### src/rtl/bram_port_arbiter_if.sv
// Requester and BRAM port-A signal bundle for bram_port_arbiter.
// slave = arbiter side, master = requesters + BRAM wrapper side.
interface bram_port_arbiter_if #(
    parameter int ADDR_W = 32,
    parameter int DATA_W = 32
);
    logic                  req0;
    logic                  req1;
    logic [DATA_W/8-1:0]   we0;
    logic [DATA_W/8-1:0]   we1;
    logic [ADDR_W-1:0]     addr0;
    logic [ADDR_W-1:0]     addr1;
    logic [DATA_W-1:0]     wdata0;
    logic [DATA_W-1:0]     wdata1;
    logic                  gnt0;
    logic                  gnt1;
    logic                  rvalid0;
    logic                  rvalid1;
    logic [DATA_W-1:0]     rdata0;
    logic [DATA_W-1:0]     rdata1;
    logic                  bram_en;
    logic [DATA_W/8-1:0]   bram_we;
    logic [ADDR_W-1:0]     bram_addr;
    logic [DATA_W-1:0]     bram_din;
    logic [DATA_W-1:0]     bram_dout;

    modport slave (
        input  req0, req1, we0, we1, addr0, addr1, wdata0, wdata1, bram_dout,
        output gnt0, gnt1, rvalid0, rvalid1, rdata0, rdata1,
               bram_en, bram_we, bram_addr, bram_din
    );

    modport master (
        output req0, req1, we0, we1, addr0, addr1, wdata0, wdata1, bram_dout,
        input  gnt0, gnt1, rvalid0, rvalid1, rdata0, rdata1,
               bram_en, bram_we, bram_addr, bram_din
    );
endinterface

### src/rtl/bram_port_arbiter.sv
// Round-robin 2:1 arbiter onto BRAM port A; optional grant counters under BRAM_ARB_PERF_EN.
// Latency: grant comb in N, bram_en in N+1, read return in N+2+RD_LAT.
// Backpressure: a losing requester holds req until gnt; worst-case wait is one cycle.
module bram_port_arbiter #(
    parameter int ADDR_W = 32,
    parameter int DATA_W = 32,
    parameter int RD_LAT = 1
) (
    input  logic                 clka,
    input  logic                 rsta_n,
    bram_port_arbiter_if.slave   bus
`ifdef BRAM_ARB_PERF_EN
    ,
    input  logic                 perf_clr,
    output logic [31:0]          perf_cnt0,
    output logic [31:0]          perf_cnt1
`endif
);
    localparam int BE_W = DATA_W / 8;

    logic                last;
    logic                gnt0_c;
    logic                gnt1_c;
    logic                any_gnt;
    logic                is_read;
    logic [BE_W-1:0]     we_sel;
    logic [ADDR_W-1:0]   addr_sel;
    logic [DATA_W-1:0]   wdata_sel;

    logic                en_q;
    logic [BE_W-1:0]     we_q;
    logic [ADDR_W-1:0]   addr_q;
    logic [DATA_W-1:0]   din_q;
    logic [RD_LAT:0]     pipe_vld;
    logic [RD_LAT:0]     pipe_id;
    logic                rvalid0_q;
    logic                rvalid1_q;
    logic [DATA_W-1:0]   rdata0_q;
    logic [DATA_W-1:0]   rdata1_q;

    // Grants are gated by reset so nothing is accepted while rsta_n is low.
    assign gnt0_c  = rsta_n & bus.req0 & (~bus.req1 | last);
    assign gnt1_c  = rsta_n & bus.req1 & (~bus.req0 | ~last);
    assign any_gnt = gnt0_c | gnt1_c;

    always_comb begin
        we_sel    = bus.we0;
        addr_sel  = bus.addr0;
        wdata_sel = bus.wdata0;
        if (gnt1_c) begin
            we_sel    = bus.we1;
            addr_sel  = bus.addr1;
            wdata_sel = bus.wdata1;
        end
    end

    assign is_read = any_gnt & (we_sel == '0);

    always_ff @(posedge clka or negedge rsta_n) begin
        if (!rsta_n) begin
            last      <= 1'b1;
            en_q      <= 1'b0;
            we_q      <= '0;
            addr_q    <= '0;
            din_q     <= '0;
            pipe_vld  <= '0;
            pipe_id   <= '0;
            rvalid0_q <= 1'b0;
            rvalid1_q <= 1'b0;
            rdata0_q  <= '0;
            rdata1_q  <= '0;
        end else begin
            if (any_gnt) begin
                last   <= gnt1_c;
                addr_q <= addr_sel;
                din_q  <= wdata_sel;
            end
            en_q <= any_gnt;
            we_q <= any_gnt ? we_sel : '0;

            // Stage 0 aligns with bram_en; stage RD_LAT aligns with valid douta.
            pipe_vld <= {pipe_vld[RD_LAT-1:0], is_read};
            pipe_id  <= {pipe_id[RD_LAT-1:0], gnt1_c};

            rvalid0_q <= pipe_vld[RD_LAT] & ~pipe_id[RD_LAT];
            rvalid1_q <= pipe_vld[RD_LAT] &  pipe_id[RD_LAT];
            if (pipe_vld[RD_LAT] && !pipe_id[RD_LAT]) rdata0_q <= bus.bram_dout;
            if (pipe_vld[RD_LAT] &&  pipe_id[RD_LAT]) rdata1_q <= bus.bram_dout;
        end
    end

    assign bus.gnt0      = gnt0_c;
    assign bus.gnt1      = gnt1_c;
    assign bus.bram_en   = en_q;
    assign bus.bram_we   = we_q;
    assign bus.bram_addr = addr_q;
    assign bus.bram_din  = din_q;
    assign bus.rvalid0   = rvalid0_q;
    assign bus.rvalid1   = rvalid1_q;
    assign bus.rdata0    = rdata0_q;
    assign bus.rdata1    = rdata1_q;

`ifdef BRAM_ARB_PERF_EN
    // Clear has priority over a same-cycle increment; counters saturate.
    always_ff @(posedge clka or negedge rsta_n) begin
        if (!rsta_n) begin
            perf_cnt0 <= '0;
            perf_cnt1 <= '0;
        end else if (perf_clr) begin
            perf_cnt0 <= '0;
            perf_cnt1 <= '0;
        end else begin
            if (gnt0_c && perf_cnt0 != 32'hFFFF_FFFF) perf_cnt0 <= perf_cnt0 + 32'd1;
            if (gnt1_c && perf_cnt1 != 32'hFFFF_FFFF) perf_cnt1 <= perf_cnt1 + 32'd1;
        end
    end
`endif
endmodule
### src/flat_wrapper.sv
// flat-port wrapper written by rule: the top's interface ports become plain ports
module bram_port_arbiter_flat 
#(
    parameter int ADDR_W = 32,
    parameter int DATA_W = 32,
    parameter int RD_LAT = 1
)
  (clka, rsta_n, bus_req0, bus_req1, bus_we0, bus_we1, bus_addr0, bus_addr1, bus_wdata0, bus_wdata1, bus_bram_dout, bus_gnt0, bus_gnt1, bus_rvalid0, bus_rvalid1, bus_rdata0, bus_rdata1, bus_bram_en, bus_bram_we, bus_bram_addr, bus_bram_din);
  bram_port_arbiter_if #(.ADDR_W(ADDR_W), .DATA_W(DATA_W)) bus_i ();
  input  logic clka;
  input  logic rsta_n;
  input wire logic [$bits(bus_i.req0)-1:0] bus_req0;
  input wire logic [$bits(bus_i.req1)-1:0] bus_req1;
  input wire logic [$bits(bus_i.we0)-1:0] bus_we0;
  input wire logic [$bits(bus_i.we1)-1:0] bus_we1;
  input wire logic [$bits(bus_i.addr0)-1:0] bus_addr0;
  input wire logic [$bits(bus_i.addr1)-1:0] bus_addr1;
  input wire logic [$bits(bus_i.wdata0)-1:0] bus_wdata0;
  input wire logic [$bits(bus_i.wdata1)-1:0] bus_wdata1;
  input wire logic [$bits(bus_i.bram_dout)-1:0] bus_bram_dout;
  output wire logic [$bits(bus_i.gnt0)-1:0] bus_gnt0;
  output wire logic [$bits(bus_i.gnt1)-1:0] bus_gnt1;
  output wire logic [$bits(bus_i.rvalid0)-1:0] bus_rvalid0;
  output wire logic [$bits(bus_i.rvalid1)-1:0] bus_rvalid1;
  output wire logic [$bits(bus_i.rdata0)-1:0] bus_rdata0;
  output wire logic [$bits(bus_i.rdata1)-1:0] bus_rdata1;
  output wire logic [$bits(bus_i.bram_en)-1:0] bus_bram_en;
  output wire logic [$bits(bus_i.bram_we)-1:0] bus_bram_we;
  output wire logic [$bits(bus_i.bram_addr)-1:0] bus_bram_addr;
  output wire logic [$bits(bus_i.bram_din)-1:0] bus_bram_din;
  assign bus_i.req0 = bus_req0;
  assign bus_i.req1 = bus_req1;
  assign bus_i.we0 = bus_we0;
  assign bus_i.we1 = bus_we1;
  assign bus_i.addr0 = bus_addr0;
  assign bus_i.addr1 = bus_addr1;
  assign bus_i.wdata0 = bus_wdata0;
  assign bus_i.wdata1 = bus_wdata1;
  assign bus_i.bram_dout = bus_bram_dout;
  assign bus_gnt0 = bus_i.gnt0;
  assign bus_gnt1 = bus_i.gnt1;
  assign bus_rvalid0 = bus_i.rvalid0;
  assign bus_rvalid1 = bus_i.rvalid1;
  assign bus_rdata0 = bus_i.rdata0;
  assign bus_rdata1 = bus_i.rdata1;
  assign bus_bram_en = bus_i.bram_en;
  assign bus_bram_we = bus_i.bram_we;
  assign bus_bram_addr = bus_i.bram_addr;
  assign bus_bram_din = bus_i.bram_din;
  bram_port_arbiter #(.ADDR_W(ADDR_W), .DATA_W(DATA_W), .RD_LAT(RD_LAT)) u_core (.clka(clka), .rsta_n(rsta_n), .bus(bus_i));
endmodule
### config.mk
export PLATFORM = asap7
export DESIGN_NAME = bram_port_arbiter_flat
export DESIGN_NICKNAME = d
export VERILOG_FILES = /design/src/rtl/bram_port_arbiter_if.sv /design/src/rtl/bram_port_arbiter.sv /design/src/flat_wrapper.sv
export SDC_FILE = /design/constraint.sdc
export NUM_CORES = 1
export LEC_CHECK = 0
export ABC_AREA = 0
export BUFFER_PORTS_ARGS = -buffer_cell BUFx2_ASAP7_75t_R
export CORE_AREA = 1.5 1.5 17.5 17.7
export CORNER = TC
export CTS_CLUSTER_SIZE = 10
export DETAILED_ROUTE_END_ITERATION = 12
export DIE_AREA = 0 0 19 19.2
export PLACE_DENSITY = 0.68
export REMOVE_ABC_BUFFERS = 1
export SLEW_MARGIN = 40
export SYNTH_ARGS = -nofsm -noshare
export SYNTH_HDL_FRONTEND = slang
export SYNTH_SLANG_ARGS = --single-unit
### constraint.sdc
# times in ps, capacitances in fF
create_clock -name clka -period 210 [get_ports clka]
set_input_delay 0 -clock clka [delete_from_list [all_inputs] [get_ports clka]]
set_output_delay 0 -clock clka [all_outputs]
set_load 3 [all_outputs]
[Word-level counts from Yosys, hierarchy flattened]
Index checks and enable logic that the tools add are counted.
Word-level totals
  word-level logic and storage cells: 33
  bits of input ports: 172
  output and inout bits: 137
  bits in registers: 140
Operators by class
  bitwise gates (word level): 14
  reduce and logical (&&, ||, !) cells: 4
  multiplexer cells: 4
Operators by type and width (count)
  $mux W32: 2
  $mux W4: 2
  $and A1 B1 Y1: 7
  $logic_not A4 Y1: 1
  $not A1 Y1: 4
  $or A1 B1 Y1: 3
  $logic_and A1 B1 Y1: 2
  $logic_not A1 Y1: 1

[Longest topological paths before layout]
Gate-level depths: netlist of run 1.
  word-level depth: 6
  gate-level depth with buffers: 6
  mapped depth without buffers: 5

[Least setup slack after synthesis of run 1]
No wires, ideal clock.
  kind: register -> register
  start: register u_core.last
  end: register u_core.addr_q[10] (netlist: u_core.bus.bram_addr[10])
  cell stages (with the launch flop): 6
  clock period less this slack: 228.4 ps
  slack: -18.4 ps
  data required time: 201.3 ps
  buffers on the path: 2
  library setup time: 8.7 ps
  arrival time: 219.7 ps
  path through: DFFASRHQNx1 AND2x4 OR3x2 BUFx12f BUFx12f OA222x2
On the way
  word-level cells in the longest chain between the ends: 4
  elaborated cells between the ends (all ways): 7
  classes of those cells: mux: 1; bitwise: 6
RTL lines
  start: declaration: line bram_port_arbiter.sv:21  | logic last;
  start signal: assignment: line bram_port_arbiter.sv:74  | last <= gnt1_c;
  $not A1 Y1: line bram_port_arbiter.sv:43  | assign gnt1_c = rsta_n & bus.req1 & (~bus.req0 | ~last);
  $or A1 B1 Y1: line bram_port_arbiter.sv:43
  $and A1 B1 Y1: line bram_port_arbiter.sv:43
  $mux W32 or $or A1 B1 Y1 (tied branches): line bram_port_arbiter.sv:50, bram_port_arbiter.sv:44
  end signal: assignment: line bram_port_arbiter.sv:75  | addr_q <= addr_sel;
  end: declaration: line bram_port_arbiter.sv:32  | logic [ADDR_W-1:0] addr_q;
Several ways; a longest one is shown, not always the timed one.
A chain may end at the register's enable or synchronous reset.

[Worst setup path after layout of run 1]
  start: register u_core.last
  end: output bus_gnt0
On the way
  word-level cells in the longest chain between the ends: 2
RTL lines
  $or A1 B1 Y1: line bram_port_arbiter.sv:42  | assign gnt0_c = rsta_n & bus.req0 & (~bus.req1 | last);
  $and A1 B1 Y1: line bram_port_arbiter.sv:42
  end: declaration: line flat_wrapper.sv:21  | output wire logic [$bits(bus_i.gnt0)-1:0] bus_gnt0;
Every way passes these cells.

==> metrics.cfg, run 1 <==
[synthesis]
ys_top_cells_by_area = DFFASRHQNx1 (60%), OA222x2 (13%), INVx1 (6.9%), AO21x1 (6.5%), AND2x2 (3.6%)
ys_ff_latch = 140
seq_area_frac_synth_pct = 60.05
dominantRegCellSynth = DFFASRHQNx1
synthArstFlopShare_pct = 100.0
syn-mean-instance-area_um2 = 0.1646
synthTopCellsByCount = DFFASRHQNx1 (140), INVx1 (140), AO21x1 (66)
yosysUniqueCellTypes = 22
synth_top_area_share_pct = 60.05
synthCells = 537
synth_top_cell_by_area = DFFASRHQNx1
yosysWarningCount = 1
synthesis.area_um2 = 88.38

[setup_path]
worstPathCellList = AND2x4, OR3x2, BUFx6f, INVx3, BUFx6f
critPathLaunchType = flip-flop
cp_slowest_stage_delay_ps = 64
crit_path_start = u_core.last
critPathMaxFanout = 2
critPathKind = flip-flop to primary output
r2r_slack_ps = -31
timing.rr.end = u_core.pipe_vld[0]
timing.rr.start = u_core.last
crit_top_cell = BUFx6f
r2r_cells = 7
cpMaxStageDelayCell = DFFASRHQNx1
crit_required_ps = 210
worstPathArrival_ps = 254
crit_path_end_kind = primary output

[timing]
grt_setup_unrepaired = yes
hold_viol = 69
setup_ws_ps = -43.77
setup_viol = 71
timing.hold.ws_ps = -36.98
fin_skew_ps = 4.672
fin_crit_ps = 253.8
slew_headroom_pct = 65.81
setup_tns_ps = -1565
period_share_pct = 120.8
tightestPinTransition_ps = 109.4
timing.fmax_mhz = 3941
finalMaxSlewViolations = 0

[layout]
final_util_pct = 64.72
nets = 1677
diodes = 0
area_growth_pct = 86.44
drive_gt1_share_pct = 65.28
stdcell_count = 1636
fillers = 942
finalInstanceArea_um2 = 164.8

[run_status]
violations = negative hold slack, negative setup slack
status = finished with violations

[die]
ios = 309
die_width_um = 19
num_rows = 59
die_area_um2 = 364.8
start_util_pct = 34.71
core_area_um2 = 254.6
die_h_um = 19.20

[clocking]
clock_sinks = 140
clockBufferDepth = 2
clk_latency_ps = 83
cts_tree = built
cts_root_buf = BUFx4
cts_buffers = 17
clk_pin_slew_worst_paths_ps = 16
h-tree-depth = 4

[hold_path]
hold_class = input pin to flip-flop
min_delay_worst_endpoint = u_core.pipe_vld[0]
min_path_cells = 4
min_from = bus_we1[0]

[place]
placed_area_um2 = 119.1
hpwl_um = 1979
post-place-ws_ps = -9.293
place_congestion = 0.6013
port_buffers = 308
dp_cells = 1089

[routing]
first_pass_iters = 4
ant_nets = 0
highest_layer = M5
drc = 0
routed_via_density = 6.121
routed-wl-m3_um = 1554
drt-m2-wl_um = 1102
drt_iter0_drc = 339
vias = 10010
wl_per_cell_um = 2.158
drt_wl_total_um = 3531
wl_m4_um = 732

[global_route]
grt_pass1_wl_um = 4257
grt_overflow = 0
grt_pass1_vias = 7792
grt_usage_pct = 9.148
grt_max_degree = 139

[run]
cap_viol_max_count = 0

[power_and_ir_drop]
p_leak_nw = 129.5
comb_power_share_pct = 37.9
powerDensity_nw_per_um2 = 16530
switching_power_mw = 0.9356
finalPower_mw = 2.724
p_int_mw = 1.788
clkPwrFrac_pct = 27.3
switching_share_pct = 34.35
power_frac_seq_pct = 34.8
peakVddDrop_v = 0.007735

[kinds of logic after synthesis]
| logic type | after synthesis | synth area share (%) |
|---|---|---|
| compound gates | 143 | 20.85 |
| buf+inv | 177 | 11.35 |
| flops | 140 | 60.05 |
| other cells | 1 | 0.04949 |
| simple gates | 76 | 7.704 |
[layer usage]
| metal | up-vias | track usage (%) |
|---|---|---|
| M1 | 3585 | - |
| M2 | 5087 | 19.08 |
| M3 | 1186 | 16.23 |
| M4 | 156 | 7.492 |
| M5 | 0 | 2.792 |
| M6 | 0 | 0 |
| M7 | - | 0 |
[flip-flops by register name, indices dropped and copies added, names as in the netlist]
| signal | cells |
|---|---|
| u_core.bus.rvalid0 | 1 |
| u_core.bus.bram_din | 32 |
| u_core.bus.bram_addr | 32 |
| u_core.bus.bram_we | 4 |
| u_core.last | 1 |
| u_core.bus.rdata0 | 32 |
| u_core.bus.rdata1 | 32 |
| u_core.pipe_vld | 2 |
| u_core.pipe_id | 2 |
| u_core.bus.rvalid1 | 1 |
| u_core.bus.bram_en | 1 |
[how the worst max path moves through the flow]
stage	slack [ps]	cells after the start	to
floorplan	-164	2	u_core.bus.bram_addr[0]
global placement	-10	4	u_core.bus.bram_din[2]
detailed placement	-9	4	u_core.bus.bram_addr[28]
CTS	-48	5	bus_gnt0
global route	-55	5	bus_gnt0
finish	-44	5	bus_gnt0
[cell type report]
type                    instances  area (um^2)  share of cell area, %
tie cells                     140        6.124                  3.716
well taps                     118        3.441                  2.088
clock buffers                  20        3.820                  2.318
repair buffers                844        65.60                  39.81
inverters                     143        6.357                  3.858
multi-input cells             219        25.30                  15.35
flip-flops and latches        140        53.07                  32.21
clock inverters                12        1.079                 0.6548
[layout by cell type, fill, tap and decap left out, types with 3 or more instances in the layout]
| master | netlist | layout |
|---|---|---|
| BUFx3 | 3 | 15 |
| INVx4 | 0 | 7 |
| AND2x4 | 2 | 3 |
| TIEHIx1 | 1 | 140 |
| OA222x2 | 64 | 64 |
| DFFASRHQNx1 | 140 | 140 |
| INVx3 | 0 | 4 |
| OA21x2 | 4 | 4 |
| BUFx2 | 24 | 803 |
| BUFx12f | 6 | 11 |
| INVx1 | 140 | 139 |
| BUFx6f | 1 | 12 |
| AND2x2 | 36 | 35 |
| AOI21x1 | 4 | 4 |
| BUFx10 | 0 | 18 |
| OA211x2 | 3 | 3 |
| AO21x1 | 66 | 66 |
| NOR2x1 | 32 | 32 |
[worst max-delay path, delay by kind of cell (launching register included)]
kind	cells	cell delay, ps
buffers and inverters	3	44
DFF	1	64
and+or+nand+nor	2	62
[timing repair]
item	in CTS	in global routing
setup buffers	6	6
pin swaps	4	5
hold endpoints to repair	276	123
setup endpoints to repair	64	76
gates cloned	1	3
hold buffers	226	273
gates resized for setup	22	25
[power by group through the flow]
stage,combinational (mW),clock [mW],sequential (mW)
after detailed placement,0.806,0,0.958
after global routing,1.07,0.770,0.955
after floorplan,0.492,0,0.949
final,1.03,0.744,0.948
after CTS,0.896,0.751,0.943
after global placement,0.803,0,0.954
(Power assumes the default switching activity.)
==> inputs of run 2 (changes only) <==
- ABC_AREA: 0 -> 1
- CORE_AREA: 1.5 1.5 17.5 17.7 -> 1.5 1.5 18.6 18.8
- DIE_AREA: 0 0 19 19.2 -> 0 0 20.1 20.3
- PLACE_DENSITY: 0.68 -> 0.67
==> metrics.cfg, run 2 <==
[run_status]
status = finished with violations  ; unchanged
violations = negative hold slack, negative setup slack  ; unchanged

[routing]
routed_via_density = 5.983  ; was 6.121
vias = 11150  ; was 10010
drt_wl_total_um = 3860  ; was 3531 um
ant_nets = 0  ; unchanged
wl_per_cell_um = 2.071  ; was 2.158 um
drt_iter0_drc = 181  ; was 339
first_pass_iters = 4  ; unchanged
drc = 0  ; unchanged

[timing]
timing.hold.ws_ps = -29.23  ; was -36.98 ps
fin_crit_ps = 258.6  ; was 253.8 ps
timing.fmax_mhz = 3867  ; was 3941 MHz
grt_setup_unrepaired = yes  ; unchanged
fin_skew_ps = 4.425  ; was 4.672 ps
setup_tns_ps = -2445  ; was -1565 ps
hold_viol = 61  ; was 69
setup_ws_ps = -48.57  ; was -43.77 ps
tightestPinTransition_ps = 104.8  ; was 109.4 ps
period_share_pct = 123.1  ; was 120.8%
finalMaxSlewViolations = 0  ; unchanged
slew_headroom_pct = 67.25  ; was 65.81%
setup_viol = 72  ; was 71

[power_and_ir_drop]
clkPwrFrac_pct = 27.9  ; was 27.3%
powerDensity_nw_per_um2 = 14480  ; was 16530 nW/um^2
switching_share_pct = 35.45  ; was 34.35%
comb_power_share_pct = 39.0  ; was 37.9%
switching_power_mw = 0.9496  ; was 0.9356 mW
peakVddDrop_v = 0.007188  ; was 0.007735 V
p_int_mw = 1.729  ; was 1.788 mW
power_frac_seq_pct = 33.1  ; was 34.8%
p_leak_nw = 147.3  ; was 129.5 nW
finalPower_mw = 2.679  ; was 2.724 mW

[hold_path]
hold_class = input pin to flip-flop  ; unchanged
min_delay_worst_endpoint = u_core.bus.bram_addr[17]  ; was u_core.pipe_vld[0]
min_from = bus_addr1[17]  ; was bus_we1[0]
min_path_cells = 5  ; was 4

[synthesis]
syn-mean-instance-area_um2 = 0.1481  ; was 0.1646 um^2
synthArstFlopShare_pct = 100.0  ; unchanged
synthTopCellsByCount = INVx1 (145), DFFASRHQNx1 (140), NOR2x1 (134)  ; was DFFASRHQNx1 (140), INVx1 (140), AO21x1 (66)
dominantRegCellSynth = DFFASRHQNx1  ; unchanged
synth_top_cell_by_area = DFFASRHQNx1  ; unchanged
synthCells = 678  ; was 537
seq_area_frac_synth_pct = 52.86  ; was 60.05%
synth_top_area_share_pct = 52.86  ; was 60.05%
yosysUniqueCellTypes = 21  ; was 22
synthesis.area_um2 = 100.4  ; was 88.38 um^2
yosysWarningCount = 1  ; unchanged
ys_ff_latch = 140  ; unchanged
ys_top_cells_by_area = DFFASRHQNx1 (53%), NOR2x1 (12%), OAI22x1 (9.3%), AOI21x1 (7.6%), INVx1 (6.3%)  ; was DFFASRHQNx1 (60%), OA222x2 (13%), INVx1 (6.9%), AO21x1 (6.5%), AND2x2 (3.6%)
yosysMostFrequentCell = INVx1

[clocking]
h-tree-depth = 4  ; unchanged
cts_tree = built  ; unchanged
clk_latency_ps = 84  ; was 83 ps
clockBufferDepth = 2  ; unchanged
cts_buffers = 17  ; unchanged
clk_pin_slew_worst_paths_ps = 17  ; was 16 ps
clock_sinks = 140  ; unchanged
cts_root_buf = BUFx4  ; unchanged

[die]
ios = 309  ; unchanged
die_width_um = 20.10  ; was 19 um
core_area_um2 = 290.3  ; was 254.6 um^2
die_area_um2 = 408.0  ; was 364.8 um^2
num_rows = 63  ; was 59
die_h_um = 20.30  ; was 19.20 um
start_util_pct = 34.59  ; was 34.71%

[setup_path]
critPathKind = flip-flop to flip-flop  ; was flip-flop to primary output
crit_path_end_kind = flip-flop  ; was primary output
timing.rr.end = u_core.bus.bram_din[19]  ; was u_core.pipe_vld[0]
crit_required_ps = 273  ; was 210 ps
timing.rr.start = u_core.last  ; unchanged
r2r_cells = 8  ; was 7
worstPathArrival_ps = 321  ; was 254 ps
critPathLaunchType = flip-flop  ; unchanged
r2r_slack_ps = -49  ; was -31 ps
critPathMaxFanout = 8  ; was 2

[layout]
final_cell_mix = BUFx2 (878), INVx1 (144), DFFASRHQNx1 (140), TIEHIx1 (140), NOR2x1 (133)  ; was BUFx2 (803), DFFASRHQNx1 (140), TIEHIx1 (140)
nets = 1898  ; was 1677
drive_gt1_share_pct = 55.98  ; was 65.28%
layout_commonest_cell = BUFx2  ; unchanged
fillers = 1183  ; was 942
diodes = 0  ; unchanged
stdcell_count = 1864  ; was 1636
area_growth_pct = 84.24  ; was 86.44%

[place]
hpwl_um = 2149  ; was 1979 um
post-place-ws_ps = -16.36  ; was -9.293 ps
port_buffers = 308  ; unchanged
place_congestion = 0.5952  ; was 0.6013
dp_cells = 1244  ; was 1089

[global_route]
grt_max_degree = 141  ; was 139
grt_pass1_wl_um = 4818  ; was 4257 um
grt_overflow = 0  ; unchanged
grt_pass1_vias = 8727  ; was 7792
grt_usage_pct = 9.186  ; was 9.148%

[run]
cap_viol_max_count = 0  ; unchanged

run 2: cell type report:
| class | instances | area (um^2) | share of cell area (%) |
|---|---|---|---|
| Clock buffer | 22 | 4.126 | 2.231 |
| Clock inverter | 9 | 0.7290 | 0.3941 |
| Inverter | 148 | 6.707 | 3.626 |
| Multi-Input combinational cell | 347 | 36.55 | 19.76 |
| Sequential cell | 140 | 53.07 | 28.69 |
| Tap cell | 126 | 3.674 | 1.986 |
| Tie cell | 140 | 6.124 | 3.310 |
| Timing Repair Buffer | 931 | 73.85 | 39.92 |
| Timing Repair inverter | 1 | 0.1458 | 0.07882 |
run 2: stage by stage:
stage                     area [um^2]  utilization, %
after global routing            185.0           63.73
after detailed placement        133.3           45.92
after floorplan                 102.2               -
after CTS                       159.7           55.01
final                           185.0           63.73
after global placement          133.3           45.92
run 2: metal layers:
layer  GRT usage [%]  vias to the layer above  routed length [um]
M7                 0                        -                   0
M2             20.89                     5793                1241
M3             16.17                     1128                1789
M4             5.823                      155                 652
M1                 -                     4077                   -
M6                 0                        0                   0
M5             2.666                        0                 177
run 2: power groups by stage:
stage          clock network (mW)  logic [mW]  registers (mW)
2_1_floorplan                   0       0.503           0.889
3_3_place_gp                    0       0.797           0.895
3_5_place_dp                    0       0.799           0.897
4_1_cts                     0.757       0.904           0.884
5_1_grt                     0.779        1.09           0.893
6_report                    0.747        1.04           0.887
run 2: critical path, cell delays in order (launching register included):
cell         delay [ps]
DFFASRHQNx1          73
NOR2x2               21
NOR2x2               14
BUFx3                22
BUFx12f              21
INVx13               13
BUFx24               28
OAI22x1              16
AOI21x1              20
run 2: repair_timing:
item,CTS,global route
cloned,5,4
resized for setup,27,19
pin swaps,3,32
hold buffers,259,312
endpoints found under the setup margin,69,78
endpoints found under the hold margin,274,211
setup buffers,6,1
run 2: kinds of logic after synthesis:
group	share of synthesized area, %
other cells	0.04357
flops	52.86
buf+inv	10.75
compound gates	23.41
simple gates	12.94
run 2: how the worst max path moves through the flow:
stage / slack (ps) / cells after the start / startpoint / end
finish: -49 / 8 / u_core.last / u_core.bus.bram_din[19]
global route: -55 / 8 / u_core.last / u_core.bus.bram_din[19]
CTS: -43 / 5 / u_core.last / bus_gnt1
detailed placement: -16 / 7 / u_core.last / u_core.pipe_vld[0]
global placement: -15 / 7 / u_core.last / u_core.pipe_vld[0]
floorplan: -360 / 6 / u_core.last / u_core.pipe_vld[0]
==> inputs of run 3 (changes only) <==
- MAX_ROUTING_LAYER: unset -> M5
- SKIP_CTS_REPAIR_TIMING: unset -> 1
==> metrics.cfg, run 3 (synthesized netlist as in run 2, its figures left out) <==
[setup_path]
critPathLaunchType = flip-flop  ; unchanged
crit_path_end_kind = primary output  ; was flip-flop
worst-path-buf-inv = 3  ; was 4
crit_family = flip-flops  ; was buffers and inverters
worstPathArrival_ps = 260  ; was 321 ps
critPathKind = flip-flop to primary output  ; was flip-flop to flip-flop
cp_slowest_stage_delay_ps = 74  ; was 73 ps
crit_required_ps = 210  ; was 273 ps
worstPathCellList = NOR2x2, NOR2x2, BUFx6f, BUFx12f, BUFx12f  ; was NOR2x2, NOR2x2, BUFx3, BUFx12f, INVx13, BUFx24, OAI22x1, AOI21x1
cpMaxStageDelayCell = DFFASRHQNx1  ; unchanged
critPathMaxFanout = 6  ; was 8

[timing]
setup_viol = 71  ; was 72
period_share_pct = 123.7  ; was 123.1%
slew_headroom_pct = 63.85  ; was 67.25%
timing.hold.ws_ps = -64.99  ; was -29.23 ps
grt_setup_unrepaired = yes  ; unchanged
hold_viol = 72  ; was 61
tightestPinTransition_ps = 115.7  ; was 104.8 ps
fin_skew_ps = 5.086  ; was 4.425 ps
finalMaxSlewViolations = 0  ; unchanged
timing.fmax_mhz = 3850  ; was 3867 MHz
setup_ws_ps = -49.76  ; was -48.57 ps
fin_crit_ps = 259.8  ; was 258.6 ps

[clocking]
cts_buffers = 17  ; unchanged
clock_sinks = 140  ; unchanged
h-tree-depth = 4  ; unchanged
clk_latency_ps = 84  ; about the same
cts_tree = built  ; unchanged
clk_pin_slew_worst_paths_ps = 18  ; was 17 ps
clockBufferDepth = 2  ; unchanged
cts_root_buf = BUFx4  ; unchanged

[die]
ios = 309  ; unchanged
core_area_um2 = 290.3  ; unchanged
num_rows = 63  ; unchanged
start_util_pct = 34.59  ; unchanged
die_h_um = 20.30  ; unchanged
die_width_um = 20.10  ; unchanged
die_area_um2 = 408.0  ; unchanged

[layout]
layout_commonest_cell = BUFx2  ; unchanged
drive_gt1_share_pct = 47.13  ; was 55.98%
nets = 1587  ; was 1898
area_growth_pct = 60.92  ; was 84.24%
final_util_pct = 55.66  ; was 63.73%
diodes = 0  ; unchanged
final_cell_mix = BUFx2 (566), INVx1 (144), DFFASRHQNx1 (140), TIEHIx1 (140), NOR2x1 (123)  ; was BUFx2 (878), INVx1 (144), DFFASRHQNx1 (140), TIEHIx1 (140), NOR2x1 (133)

[global_route]
grt_pass1_wl_um = 4249  ; was 4818 um
grt_overflow = 0  ; unchanged
grt_usage_pct = 10.81  ; was 9.186%
grt_pass1_vias = 7524  ; was 8727
grt_max_degree = 141  ; unchanged

[run_status]
violations = negative hold slack, negative setup slack  ; unchanged
status = finished with violations  ; unchanged

[routing]
vias = 9202  ; was 11150
wl_per_cell_um = 2.008  ; was 2.071 um
first_pass_iters = 4  ; unchanged
ant_nets = 0  ; unchanged
drt_iter0_drc = 191  ; was 181
routed_via_density = 5.921  ; was 5.983
drc = 0  ; unchanged
drt_wl_total_um = 3120  ; was 3860 um

[power_and_ir_drop]
p_int_mw = 1.665  ; was 1.729 mW
comb_power_share_pct = 35.6  ; was 39.0%
power_frac_seq_pct = 34.3  ; was 33.1%
switching_share_pct = 35.53  ; was 35.45%
finalPower_mw = 2.583  ; was 2.679 mW
p_leak_nw = 122.0  ; was 147.3 nW
switching_power_mw = 0.9177  ; was 0.9496 mW
powerDensity_nw_per_um2 = 15990  ; was 14480 nW/um^2
peakVddDrop_v = 0.005525  ; was 0.007188 V
clkPwrFrac_pct = 30.2  ; was 27.9%

[run]
cap_viol_max_count = 0  ; unchanged

[place]
hpwl_um = 2182  ; was 2149 um
place_congestion = 0.6472  ; was 0.5952
port_buffers = 308  ; unchanged

[hold_path]
hold_class = input pin to flip-flop  ; unchanged

[run 3: layout make-up]
| class | instances | area [um^2] |
|---|---|---|
| timing repair buffer | 621 | 49.62 |
| sequential | 140 | 53.07 |
| multi-input combinational | 347 | 37.14 |
| inverter | 148 | 6.561 |
| fill | 1422 | 128.7 |
| clock inverter | 10 | 1.152 |
| clock buffer | 22 | 4.228 |
| tie | 140 | 6.124 |
| tap | 126 | 3.674 |
[run 3: power groups by stage]
stage / Sequential (mW) / Clock, mW / Combinational [mW]
after floorplan: 0.889 / 0 / 0.503
final: 0.885 / 0.779 / 0.919
after global routing: 0.891 / 0.815 / 0.961
after CTS: 0.884 / 0.792 / 0.799
after detailed placement: 0.897 / 0 / 0.797
after global placement: 0.895 / 0 / 0.794
[run 3: layer usage]
metal  routed length [um]  global-route usage (%)  part of all wire [%]
M7                      0                       -                     0
M6                      0                       -                     0
M5                    140                   2.745                   4.5
M4                    542                   6.701                    17
M3                   1340                   13.75                    43
M2                   1097                   18.24                    35
[run 3: worst register-to-register path: stages (launching register included)]
cell and delay [ps]:
DFFASRHQNx1 72, NOR2x2 21, NOR2x2 17, BUFx6f 23, BUFx3 20, BUFx4 27, BUFx3 19, NOR2x1 11
AOI21x1 13
[run 3: final timing paths]
kind	start	to	slack, ps	depth (start not counted)
worst min register to register	u_core.pipe_id[0]	u_core.pipe_id[1]	47	1
worst max register to register	u_core.last	u_core.bus.bram_din[11]	-32	8
max in group asynchronous	rsta_n	u_core.bus.rdata1[22]	140	6
min in group asynchronous	rsta_n	u_core.bus.bram_din[15]	12	6
worst max-delay path	u_core.last	bus_gnt1	-50	5
worst min-delay path	bus_wdata0[23]	u_core.bus.bram_din[23]	-65	3
[run 3: per-stage QoR]
stage	TNS (ps)	setup slack, ps	area (um^2)	hold slack [ps]	instances
floorplan	-33297	-359.9	102.2	-26.67	775
global placement	-338.4	-13.36	132.6	24.94	1242
detailed placement	-484.4	-15.62	132.6	25.49	1242
CTS	-827.7	-75.97	138.0	-68.22	1274
global route	-1564	-58.93	161.6	-70.54	1554
finish	-1207	-49.76	161.6	-64.99	1554
